--- config.mk ---
export PLATFORM = asap7
export DESIGN_NAME = upc_scan_tx
export DESIGN_NICKNAME = d
export VERILOG_FILES = /design/src/rtl/upc_scan_tx.sv
export SDC_FILE = /design/constraint.sdc
export NUM_CORES = 1
export LEC_CHECK = 0
export ABC_CLOCK_PERIOD_IN_PS = 250
export BUFFER_PORTS_ARGS = -buffer_cell BUFx2_ASAP7_75t_R
export CORE_ASPECT_RATIO = 0.6
export CORE_MARGIN = 0.75
export CORE_UTILIZATION = 30
export CORNER = TC
export DETAILED_ROUTE_END_ITERATION = 8
export PLACE_DENSITY_LB_ADDON = 0.15
export SYNTH_ARGS = -nofsm -noshare
export SYNTH_HDL_FRONTEND = slang
export SYNTH_SLANG_ARGS = --single-unit
--- constraint.sdc ---
# times in ps, capacitances in fF
create_clock -name clk -period 250 [get_ports clk]
set_input_delay 12.5 -clock clk [delete_from_list [all_inputs] [get_ports clk]]
set_output_delay 12.5 -clock clk [all_outputs]
set_load 2 [all_outputs]
--- src/rtl/upc_scan_tx.sv ---
// upc_scan_tx: serializes an item word as start, data MSB first, even parity, stop.
// Optional UPC_TX_SKID_EN adds a one-entry holding register for gapless back-to-back frames.
module upc_scan_tx #(
   parameter int CLKS_PER_BIT = 4,
   parameter int DATA_W       = 4
) (
   input  logic              clk,
   input  logic              reset,
   input  logic [DATA_W-1:0] in_data,
   input  logic              in_valid,
   output logic              in_ready,
   output logic              tx_line,
   output logic              busy,
   output logic              frame_done
);
   localparam int BW = $clog2(CLKS_PER_BIT) + 1;
   localparam int CW = $clog2(DATA_W) + 1;

   typedef enum logic [2:0] {IDLE, START, DATA, PARITY, STOP} state_t;

   state_t              r_state, w_state_nxt;
   logic [BW-1:0]       r_baud, w_baud_nxt;
   logic [CW-1:0]       r_bit, w_bit_nxt;
   logic [DATA_W-1:0]   r_shift, w_shift_nxt, w_load_data, w_restart_data;
   logic                r_par, w_par_nxt;
   logic                r_tx, r_busy, r_done;
   logic                w_tx_nxt, w_busy_nxt, w_done_nxt;
   logic                w_tick, w_xfer, w_last, w_load, w_restart;

   assign w_tick = r_baud == BW'(CLKS_PER_BIT - 1);
   assign w_xfer = in_valid && in_ready;
   assign w_last = (r_state == STOP) && w_tick;

`ifdef UPC_TX_SKID_EN
   logic [DATA_W-1:0] r_hold;
   logic              r_hold_v;
   assign in_ready       = reset && ((r_state == IDLE) || !r_hold_v);
   assign w_restart      = w_last && (r_hold_v || w_xfer);
   assign w_restart_data = r_hold_v ? r_hold : in_data;
   // A word arriving in the last stop cycle with the holding register empty bypasses it.
   always_ff @(posedge clk or negedge reset) begin
      if (!reset) begin
         r_hold   <= '0;
         r_hold_v <= 1'b0;
      end else if (w_last) begin
         r_hold_v <= 1'b0;
      end else if (w_xfer && r_state != IDLE) begin
         r_hold   <= in_data;
         r_hold_v <= 1'b1;
      end
   end
`else
   assign in_ready       = reset && (r_state == IDLE);
   assign w_restart      = 1'b0;
   assign w_restart_data = in_data;
`endif

   always_ff @(posedge clk or negedge reset) begin
      if (!reset) begin
         r_state <= IDLE;
         r_baud  <= '0;
         r_bit   <= '0;
         r_shift <= '0;
         r_par   <= 1'b0;
         r_tx    <= 1'b1;
         r_busy  <= 1'b0;
         r_done  <= 1'b0;
      end else begin
         r_state <= w_state_nxt;
         r_baud  <= w_baud_nxt;
         r_bit   <= w_bit_nxt;
         r_shift <= w_shift_nxt;
         r_par   <= w_par_nxt;
         r_tx    <= w_tx_nxt;
         r_busy  <= w_busy_nxt;
         r_done  <= w_done_nxt;
      end
   end

   always_comb begin
      w_state_nxt = r_state;
      w_baud_nxt  = (r_state == IDLE || w_tick) ? '0 : r_baud + BW'(1);
      w_bit_nxt   = r_bit;
      w_shift_nxt = r_shift;
      w_par_nxt   = r_par;
      w_load      = 1'b0;
      w_load_data = in_data;
      case (r_state)
         IDLE: if (w_xfer) begin
            w_state_nxt = START;
            w_load      = 1'b1;
         end
         START: if (w_tick) begin
            w_state_nxt = DATA;
            w_bit_nxt   = '0;
         end
         DATA: if (w_tick) begin
            w_shift_nxt = r_shift << 1;
            w_bit_nxt   = r_bit + CW'(1);
            if (r_bit == CW'(DATA_W - 1)) w_state_nxt = PARITY;
         end
         PARITY: if (w_tick) w_state_nxt = STOP;
         STOP: if (w_tick) begin
            w_state_nxt = w_restart ? START : IDLE;
            w_load      = w_restart;
            w_load_data = w_restart_data;
         end
         default: w_state_nxt = IDLE;
      endcase
      if (w_load) begin
         w_shift_nxt = w_load_data;
         w_par_nxt   = ^w_load_data;
      end
   end

   // Outputs are decoded from next-state values so they land in registers.
   always_comb begin
      w_tx_nxt   = (w_state_nxt == START)  ? 1'b0 :
                   (w_state_nxt == DATA)   ? w_shift_nxt[DATA_W-1] :
                   (w_state_nxt == PARITY) ? w_par_nxt : 1'b1;
      w_busy_nxt = w_state_nxt != IDLE;
      w_done_nxt = (w_state_nxt == STOP) && (w_baud_nxt == BW'(CLKS_PER_BIT - 1));
   end

   assign tx_line    = r_tx;
   assign busy       = r_busy;
   assign frame_done = r_done;
endmodule

# After elaboration in Yosys (flattened, before gate mapping)
# Index checks and enable logic that the tools add are counted.
# word_totals
regBits	17
inputBits	7
output_inout_bits	4
word_cells	56
# classes
addsub	2
eq_ne	13
muxes	20
reduce_logical	12
# op_table
cell	count
two-way mux 3 bit	9
== test 3 x 2 -> 1 bit, second input constant	7
case mux 3 bit (5 select lines)	1
two-way mux 4 bit	3
adder 3 x 1 -> 3 bit, second input constant	2
== test 3 x 1 -> 1 bit, second input constant	2
== test 3 bit, second input constant	2
two-way mux 1 bit	6
case mux 3 bit (2 select lines)	1
nonzero test 2 bit	3
!= test 2 bit, second input constant	2
XOR reduction 4 bit	1
logical AND 1 bit	3
logical NOT 3 bit	1
AND reduction 3 bit	1
nonzero test 3 bit	1
AND reduction 2 bit	1
logical OR 1 bit	1

# Longest topological paths before layout
# Gate-level depths: netlist (run 1).
# depth
depth_word	9
ltp_mapped	8
mapped_depth_nobuf	5

# Worst setup path after synthesis (run 1)
# No wires, ideal clock.
# synth_timing
path_type	flip-flop to flip-flop
start	reg r_state[0]
end	reg r_tx (netlist: tx_line)
setup_time_ps	8.3
t_arrival_ps	253.3
required_ps	241.7
slack_ps	-11.7
stages_incl_launch_ff	9
n_path_buf	3
period_less_slack_ps	261.7
path_cell_list	DFFASRHQNx1 BUFx6f NAND2x2 OR5x1 BUFx6f OA21x2 AO32x1 BUFx6f OA21x2
# synth_between
word_cells_on_any_way	25
classes_between	7 x eq/ne; 15 x mux; 3 x reduce/logical
# synth_rtl
item	line_no	source
start, declared	21	state_t r_state, w_state_nxt;
start signal, assigned	69	r_state <= w_state_nxt;
logical NOT 3 bit	53, 88	
logical AND 1 bit	53	assign in_ready = reset && (r_state == IDLE);
logical AND 1 bit	31	assign w_xfer = in_valid && in_ready;
two-way mux 1 bit	89	IDLE: if (w_xfer) begin
two-way mux 1 bit	--	
two-way mux 4 bit *	110	if (w_load) begin
named net w_shift_nxt[3]	24	logic [DATA_W-1:0] r_shift, w_shift_nxt, w_load_data, w_restart_data;
two-way mux 1 bit *	119	(w_state_nxt == DATA) ? w_shift_nxt[DATA_W-1] :
two-way mux 1 bit *	118	w_tx_nxt = (w_state_nxt == START) ? 1'b0 :
named net w_tx_nxt	27	logic w_tx_nxt, w_busy_nxt, w_done_nxt;
end signal, assigned	74	r_tx <= w_tx_nxt;
end, declared	26	logic r_tx, r_busy, r_done;
# The timed path passes the listed nets; every way through them passes the cells marked *. The select of a mux whose other input is x is not followed.
# A chain may end at the register's enable or synchronous reset.

# Worst setup path after layout (run 1)
# layout_timing
start	reg r_state[2]
end	reg r_tx (netlist: tx_line)
# layout_between
elab_chain_len	9
word_cells_on_any_way	25
classes_between	7 x eq/ne; 15 x mux; 3 x reduce/logical
# layout_rtl
item	line_no	source
logical NOT 3 bit	53, 88	
logical AND 1 bit	53	
logical AND 1 bit	31	
two-way mux 3 bit or two-way mux 1 bit (tied branches)	89	
case mux 3 bit (5 select lines) or two-way mux 1 bit (tied branches)	--	
== test 3 x 2 -> 1 bit or two-way mux 1 bit (tied branches)	120, 110	
two-way mux 1 bit	120	(w_state_nxt == PARITY) ? w_par_nxt : 1'b1;
two-way mux 1 bit	119	
two-way mux 1 bit *	118	
named net w_tx_nxt	27	
# Marks and branches as above.

==> impl_metrics.py, run 1 <==
metrics = {
    "sta": {
        "fin_skew_ps": 3.34,
        "setup_viol": 0,
        "fin_crit_sh": 0.999,
        "max_slew_margin": 0.825,
        "hold_viol": 0,
        "worst_pin_slew_ps": 56.0,
        "period_needed_ps": 250,
        "report.final.slew_viol_count": 0,
        "fmax_ghz": 4.01,
        "rsz0062_at_grt": "true",
    },
    "global_routing": {
        "grt_first_pass_wirelength_um": 438,
        "grt_usage": 0.0478,
        "grt-ovfl-total": 0,
        "grt_pass1_vias": 985,
        "grt_start_max_net_pins": 18,
    },
    "clocking": {
        "clk_latency_ps": 44,
        "clockBufferDepth": 2,
        "cts_inserted_buffers": 3,
        "cts-htree-levels": 1,
        "cts_tree": "done",
        "cts_num_sinks": 17,
        "clkSlewWorstSetupHoldPaths_ps": 29,
        "cts_root_buffer": "BUFx2",
    },
    "cells_and_area": {
        "finalInstanceArea_sq_um": 17.9,
        "nets": 151,
        "nFillCells": 232,
        "area_growth_pct": 25.0,
        "regArea_sq_um": 6.44,
        "final_cells": 181,
        "multiInputGateArea_sq_um": 6.05,
        "drive_gt1_frac": 0.399,
        "num_antenna_cells": 0,
    },
    "critical_path": {
        "cp_max_fo": 5,
        "path_class": "flip-flop to flip-flop",
        "crit_path_top_delay_cell": "DFFASRHQNx1",
        "crit_path_end_kind": "flip-flop",
        "cp.required_ps": 279,
        "critPathArrivalTime_ps": 278,
        "slowest_delay_ps": 79,
        "reg2reg_depth": 5,
        "crit_chain": "NAND2x2 > OR5x1 > OA221x2 > NAND2x1 > OA21x2",
        "path_depth": 5,
        "crit_family": "simple AND/OR/NAND/NOR gates",
        "crit_path_start_kind": "flip-flop",
        "crit_buf_inv": 0,
    },
    "placed_design": {
        "place.gp.congestion": 0.524,
        "io_buffers": 10,
        "dp_hpwl_um": 201,
        "placed_cells": 168,
        "placed_area_sq_um": 16.9,
    },
    "logic_synthesis": {
        "yosysMostFrequentCell": "DFFASRHQNx1",
        "ys_seq_area_frac": 0.451,
        "synth_compound_area_frac": 0.171,
        "synth_comb_area_leader": "simple AND/OR/NAND/NOR gates",
        "syn-mean-instance-area_sq_um": 0.143,
        "yosys_warnings": 1,
        "synth_cell_types": 29,
        "synthCells": 100,
        "synth_top_cell_by_area": "DFFASRHQNx1",
        "synth-async-reset-ratio": 1.00,
        "synth_area_leaders": "DFFASRHQNx1, BUFx6f, AO21x1, INVx1, AND2x2",
        "synth-simple-area-share": 0.206,
        "netlist_area_sq_um": 14.3,
        "ys_seq_elements": 17,
        "synth_top_area_frac": 0.451,
        "synthTopCellsByCount": "DFFASRHQNx1, INVx1, AO21x1, AND2x2, NAND2x1",
        "synth_fa_ha_area_frac": 0,
        "synthXorXnorAreaFrac": 0.0449,
        "synth_ff_type": "DFFASRHQNx1",
    },
    "drt": {
        "routed.top_layer": "M5",
        "wl_m2_um": 131,
        "m4WireLength_um": 11,
        "routed-wl-m3_um": 110,
        "ant_nets": 0,
        "first_iter_violations": 18,
        "avgViaCountPerCell": 5.52,
        "drc": 0,
        "post_drt_wl_per_cell_um": 1.43,
        "wl_um": 259,
        "vias": 1000,
        "first_pass_iters": 2,
    },
    "pwr": {
        "ir_drop_uv": 4770,
        "power_density_nw_per_um2": 21400,
        "p_total_mw": 0.383,
        "p_leak_nw": 12.1,
    },
    "floorplan": {
        "row_count": 19,
        "io_pins": 11,
        "start_util": 0.315,
        "die_h_um": 6.85,
        "coreArea_sq_um": 45.4,
        "die-area_sq_um": 71.3,
        "die_width_um": 10.4,
    },
    "outcome": {
        "status": "finished, final reports clean",
    },
    "min_path": {
        "hold_path.class": "input port to flip-flop",
        "hold_depth": 3,
    },
    "job": {
        "drv_cap": 0,
    },
}
[worst register-to-register path, delay by kind of cell (launching register included)]
kind            cells  stage delay, ps
compound gates      2              71
simple gates        3              84
flops               1              79
[sequential cells by signal, indices dropped and copies added (netlist names)]
signal and count:
busy 1, frame_done 1, r_baud 3, r_bit 3
r_par 1, r_shift 4, r_state 3, tx_line 1
[routing by layer]
metal,vias to the layer above,track usage
M7,-,0
M6,0,0
M5,0,0.0136
M4,10,0.0151
M3,30,0.0798
M2,561,0.127
M1,399,-
[metrics by stage]
step,worst slack (ps),hold slack [ps],util,TNS (ps)
after global placement,3.66,37.0,0.372,0
after CTS,0.452,8.01,0.393,0
final,0.349,8.46,0.393,0
after detailed placement,1.31,36.9,0.372,0
after global routing,-4.67,7.90,0.393,-6.71
after floorplan,-10.0,-14.2,-,-10.0
[area by class of cell]
| class | instances | share of cell area |
|---|---|---|
| flip-flops and latches | 17 | 0.361 |
| multi-input cells | 57 | 0.338 |
| tie cells | 17 | 0.0416 |
| inverters | 16 | 0.0392 |
| clock buffers | 4 | 0.0163 |
| repair buffers | 32 | 0.142 |
| well taps | 38 | 0.0620 |
[power breakdown]
part | leakage, nW | total (mW) | internal (mW) | switching (mW)
logic | 9.04 | 0.201 | 0.107 | 0.0944
clock network | 0.273 | 0.0407 | 0.0163 | 0.0244
registers | 2.82 | 0.141 | 0.116 | 0.0251
total | 12.1 | 0.383 | 0.239 | 0.144
[final timing paths]
path	startpoint	end	slack, ps
max in group asynchronous	reset	tx_line	197
worst max register to register	r_state[2]	tx_line	0.3
worst min-delay path	in_data[0]	r_shift[0]	8
worst min register to register	r_bit[2]	r_bit[2]	71
worst max-delay path	r_state[2]	tx_line	0.3
min in group asynchronous	reset	r_baud[2]	14
[kinds of logic after synthesis]
| group | after synthesis |
|---|---|
| other | 1 |
| AOI/OAI and AO/OA | 22 |
| buffers and inverters | 25 |
| and+or+nand+nor | 31 |
| DFF | 17 |
| xor gates and xnor gates | 4 |
[cells in the final DEF, fill, tap and decap left out]
cell type / n
AND3x1: 2
OA211x2: 1
AND5x1: 1
OR4x1: 1
OR3x1: 2
OA21x2: 4
AOI21x1: 1
XOR2x2: 2
AND2x2: 7
OA221x2: 1
NAND2x2: 1
BUFx3: 14
NAND2x1: 7
XNOR2x2: 2
AND4x2: 1
OAI21x1: 2
AND4x1: 3
OR4x2: 1
AO221x1: 2
INVx1: 16
NOR2x1: 4
AO21x2: 1
OR5x1: 1
BUFx2: 22
AO32x1: 3
AO21x1: 7
DFFASRHQNx1: 17
TIEHIx1: 17
[repair_timing]
action | CTS | global route
setup endpoints to repair | 1 | 3
setup buffers | 1 | 0
hold buffers | 8 | 0
pin swaps | 1 | 1
resized for setup | 1 | 0
endpoints found under the hold margin | 21 | 0
cloned | 0 | 0
Note: power is estimated with default switching activity, not from simulation.
==> run 2, diff against run 1 <==
==> constraint.sdc (replaced) <==
# times in ps, capacitances in fF
create_clock -name clk -period 250 [get_ports clk]
set_input_delay 12.5 -clock clk [delete_from_list [all_inputs] [get_ports clk]]
set_output_delay 12.5 -clock clk [all_outputs]
set_load 10 [all_outputs]
==> impl_metrics.py, run 2 (same netlist as run 1, synthesis figures left out) <==
metrics = {
    "cells_and_area": {
        "nFillCells": 233,
        "regMostFlops": "r_shift",
        "layout_common_cells": "BUFx2, DFFASRHQNx1, TIEHIx1, INVx1, BUFx3",
        "regArea_sq_um": 6.44,
        "layout_commonest_cell": "BUFx2",
        "drive_gt1_frac": 0.407,
        "largest_reg_flops": 4,
        "num_antenna_cells": 0,
        "area_growth_pct": 27.6,
        "nets": 153,
        "multiInputGateArea_sq_um": 6.15,
    },
    "clocking": {
        "cts-htree-levels": 1,
        "clkSlewWorstSetupHoldPaths_ps": 29,
        "clk_latency_ps": 44,
        "cts_tree": "done",
        "cts_inserted_buffers": 3,
        "cts_num_sinks": 17,
        "cts_root_buffer": "BUFx2",
        "clockBufferDepth": 2,
    },
    "critical_path": {
        "critPathArrivalTime_ps": 280,
        "crit_chain": "BUFx3 > NAND2x2 > OR5x1 > OA221x2 > NAND2x1 > OA21x2",
        "reg2reg_slack_ps": -2,
        "slowest_delay_ps": 64,
        "crit_buf_inv": 1,
        "cp_max_fo": 5,
        "crit_family": "simple AND/OR/NAND/NOR gates",
        "crit_path_end_kind": "flip-flop",
        "crit_path_start_kind": "flip-flop",
        "cp.required_ps": 278,
        "path_class": "flip-flop to flip-flop",
        "crit_path_top_delay_cell": "DFFASRHQNx1",
    },
    "drt": {
        "drc": 0,
        "avgViaCountPerCell": 5.64,
        "post_drt_wl_per_cell_um": 1.49,
        "first_pass_iters": 3,
        "wl_um": 273,
        "vias": 1032,
        "ant_nets": 0,
        "first_iter_violations": 25,
    },
    "floorplan": {
        "start_util": 0.315,
        "row_count": 19,
        "die_h_um": 6.85,
        "die_width_um": 10.4,
        "coreArea_sq_um": 45.4,
        "die-area_sq_um": 71.3,
        "io_pins": 11,
    },
    "min_path": {
        "hold_path.class": "input port to flip-flop",
    },
    "sta": {
        "worst_pin_slew_ps": 53.7,
        "max_slew_margin": 0.832,
        "report.final.slew_viol_count": 0,
        "setup_slack_ps": -1.57,
        "rsz0062_at_grt": "true",
        "fmax_ghz": 3.98,
        "setup_viol": 2,
        "period_needed_ps": 252,
        "hold-worst-slack_ps": 8.61,
        "hold_viol": 0,
        "fin_skew_ps": 3.69,
        "fin_crit_sh": 1.01,
    },
    "placed_design": {
        "dp_hpwl_um": 209,
        "dp_slack_ps": 1.32,
        "io_buffers": 10,
        "place.gp.congestion": 0.532,
    },
    "pwr": {
        "ir_drop_uv": 5900,
        "power_density_nw_per_um2": 22700,
        "p_leak_nw": 12.8,
    },
    "global_routing": {
        "grt_start_max_net_pins": 18,
        "grt-ovfl-total": 0,
        "grt_usage": 0.0500,
        "grt_pass1_vias": 927,
        "grt_first_pass_wirelength_um": 452,
    },
    "outcome": {
        "violations": "setup timing",
        "status": "complete, but fails checks",
    },
    "job": {
        "drv_cap": 0,
    },
}
==> run 2: worst register-to-register path, stage by stage (launching register included) <==
cell         delay (ps)
DFFASRHQNx1          64
BUFx3                23
NAND2x2               7
OR5x1                58
OA221x2              49
NAND2x1              12
OA21x2               23
==> run 2: final cells by class <==
class	count	area share
clock buffer	4	0.0160
inverter	16	0.0383
multi-input combinational	57	0.337
sequential	17	0.353
tap	38	0.0607
tie	17	0.0407
timing repair buffer	34	0.154
==> run 2: layer usage <==
| layer | GRT usage | part of all wire | up-vias | wire, um |
|---|---|---|---|---|
| M7 | 0 | 0 | - | 0 |
| M6 | 0 | 0 | 0 | 0 |
| M5 | 0.0148 | 0.033 | 0 | 9 |
| M4 | 0.0173 | 0.062 | 10 | 17 |
| M3 | 0.0728 | 0.37 | 50 | 101 |
| M2 | 0.143 | 0.53 | 569 | 144 |
| M1 | - | - | 403 | - |
==> run 2: report_power, final <==
part | internal (mW) | switching, mW | total [mW] | leakage (nW)
clock | 0.0163 | 0.0245 | 0.0408 | 0.273
sequential | 0.116 | 0.0216 | 0.138 | 2.82
combinational | 0.115 | 0.121 | 0.236 | 9.70
total | 0.247 | 0.167 | 0.415 | 12.8
==> run 2: what timing repair did <==
item,CTS,global route
setup endpoints to repair,2,5
resized for setup,2,1
pin swaps,0,1
setup buffers,3,0
hold buffers,8,0
endpoints found under the hold margin,21,0
==> run 2: path summary, 6_finish.rpt <==
kind / start / end / cells after the start
max: r_state[2] / tx_line / 6
min: in_data[0] / r_shift[0] / 3
max reg2reg: r_state[2] / tx_line / 6
min reg2reg: r_par / r_par / 2
max in group asynchronous: reset / tx_line / 4
min in group asynchronous: reset / r_baud[1] / 4
==> run 2: stage by stage <==
| step | util | setup TNS [ps] | area [sq um] | std cells | power (mW) |
|---|---|---|---|---|---|
| 4_1_cts | 0.401 | -2.63 | 18.2 | 183 | 0.416 |
| 2_1_floorplan | - | -10.0 | 15.1 | 116 | 0.341 |
| 3_5_place_dp | 0.375 | 0 | 17.0 | 168 | 0.365 |
| 3_3_place_gp | 0.375 | 0 | 17.0 | 168 | 0.365 |
| 5_1_grt | 0.402 | -24.9 | 18.3 | 183 | 0.434 |
| 6_report | 0.402 | -2.06 | 18.3 | 183 | 0.415 |
==> run 3, diff against run 2 <==
--- a/config.mk
+++ b/config.mk
@@ -13,6 +13,7 @@
 export CORNER = TC
 export DETAILED_ROUTE_END_ITERATION = 8
 export PLACE_DENSITY_LB_ADDON = 0.15
+export SKIP_CTS_REPAIR_TIMING = 1
 export SYNTH_ARGS = -nofsm -noshare
 export SYNTH_HDL_FRONTEND = slang
 export SYNTH_SLANG_ARGS = --single-unit
==> impl_metrics.py, run 3 (same netlist as run 1, synthesis figures left out) <==
metrics = {
    "pwr": {
        "power_density_nw_per_um2": 22800,
        "ir_drop_uv": 5900,
        "p_leak_nw": 12.6,
    },
    "cells_and_area": {
        "regMostFlops": "r_shift",
        "layout_common_cells": "BUFx2, DFFASRHQNx1, TIEHIx1, BUFx3, INVx1",
        "finalInstanceArea_sq_um": 18.2,
        "area_growth_pct": 27.1,
        "largest_reg_flops": 4,
        "layout_commonest_cell": "BUFx2",
        "nets": 153,
        "drive_gt1_frac": 0.414,
        "final_cells": 183,
        "num_antenna_cells": 0,
    },
    "global_routing": {
        "grt_pass1_vias": 895,
        "grt_first_pass_wirelength_um": 437,
        "grt_start_max_net_pins": 18,
        "grt-ovfl-total": 0,
        "grt_usage": 0.0483,
    },
    "drt": {
        "ant_nets": 0,
        "drc": 0,
        "post_drt_wl_per_cell_um": 1.50,
        "avgViaCountPerCell": 5.62,
        "wl_um": 275,
        "first_iter_violations": 19,
        "vias": 1028,
        "first_pass_iters": 2,
    },
    "floorplan": {
        "die_h_um": 6.85,
        "coreArea_sq_um": 45.4,
        "die-area_sq_um": 71.3,
        "row_count": 19,
        "die_width_um": 10.4,
        "io_pins": 11,
        "start_util": 0.315,
    },
    "sta": {
        "period_needed_ps": 255,
        "hold-worst-slack_ps": 8.10,
        "worst_pin_slew_ps": 54.4,
        "setup_viol": 2,
        "fmax_ghz": 3.93,
        "hold_viol": 0,
        "fin_skew_ps": 3.41,
        "fin_crit_sh": 1.02,
        "rsz0062_at_grt": "true",
        "report.final.slew_viol_count": 0,
        "setup-tns-final_ps": -7.94,
        "setup_slack_ps": -4.64,
        "max_slew_margin": 0.830,
    },
    "placed_design": {
        "place.gp.congestion": 0.532,
        "dp_hpwl_um": 209,
        "io_buffers": 10,
        "placed_cells": 168,
        "placed_area_sq_um": 17.0,
    },
    "clocking": {
        "cts-htree-levels": 1,
        "clkSlewWorstSetupHoldPaths_ps": 30,
        "cts_num_sinks": 17,
        "cts_tree": "done",
        "clockBufferDepth": 2,
        "cts_root_buffer": "BUFx2",
        "cts_inserted_buffers": 3,
        "clk_latency_ps": 44,
    },
    "critical_path": {
        "crit_chain": "BUFx3 > NAND2x2 > OR5x1 > OA221x2 > NAND2x1 > OA21x2",
        "crit_path_start_kind": "flip-flop",
        "cp_max_fo": 5,
        "crit_start": "r_state[0]",
        "crit_path_end_kind": "flip-flop",
        "critPathArrivalTime_ps": 286,
        "crit_path_top_delay_cell": "DFFASRHQNx1",
        "path_class": "flip-flop to flip-flop",
        "slowest_delay_ps": 66,
        "cp.required_ps": 282,
        "r2r_start": "r_state[0]",
    },
    "outcome": {
        "violations": "setup timing",
        "status": "complete, but fails checks",
    },
    "min_path": {
        "hold_start": "in_data[0]",
        "hold_path.class": "input port to flip-flop",
    },
    "job": {
        "drv_cap": 0,
    },
}
[run 3: changes by cell type in the layout (fill, tap and decap cells not counted)]
cell    delta
AND2x4     -1
AND2x2     +1
BUFx4f     -1
INVx1      -1
INVx2      +1
BUFx3      +1
[run 3: cell type report]
class,instances,area (sq um)
well taps,38,1.11
fillers,234,27.3
repair buffers,34,2.78
flip-flops and latches,17,6.44
multi-input cells,57,6.09
inverters,16,0.714
clock buffers,4,0.292
tie cells,17,0.744
[run 3: per-stage QoR]
| step | power [mW] | utilization | setup WS (ps) |
|---|---|---|---|
| after global routing | 0.433 | 0.400 | -12.7 |
| after detailed placement | 0.365 | 0.375 | 1.32 |
| after global placement | 0.365 | 0.375 | 1.29 |
| after floorplan | 0.341 | - | -10.0 |
| after CTS | 0.405 | 0.381 | -23.4 |
| final | 0.414 | 0.400 | -4.64 |
[run 3: path summary, 6_finish.rpt]
path / end / slack, ps / cells past startpoint
worst min-delay path: r_shift[0] / 8 / 3
min in group asynchronous: r_baud[1] / 14 / 4
worst min register to register: r_par / 69 / 2
worst max-delay path: tx_line / -5 / 6
worst max register to register: tx_line / -5 / 6
max in group asynchronous: tx_line / 195 / 4
[run 3: where the power goes]
group          internal [mW]  total [mW]  switching (mW)
registers              0.116       0.138          0.0217
clock network         0.0163      0.0412          0.0249
logic                  0.113       0.235           0.121
total                  0.246       0.414           0.168
[run 3: critical path, delay by kind of cell, from the launching register on]
| kind | cells | cell delay [ps] |
|---|---|---|
| AO/OA/AOI/OAI | 2 | 71 |
| buffers and inverters | 1 | 24 |
| AND/OR/NAND/NOR | 3 | 80 |
| flip-flops | 1 | 66 |
[run 3: routing by layer]
metal | track usage | wire length [um] | up-vias
M3 | 0.0706 | 104 | 40
M6 | 0 | 0 | 0
M1 | - | - | 403
M5 | 0.0125 | 9 | 0
M4 | 0.0179 | 14 | 8
M2 | 0.139 | 147 | 577
M7 | 0 | 0 | -
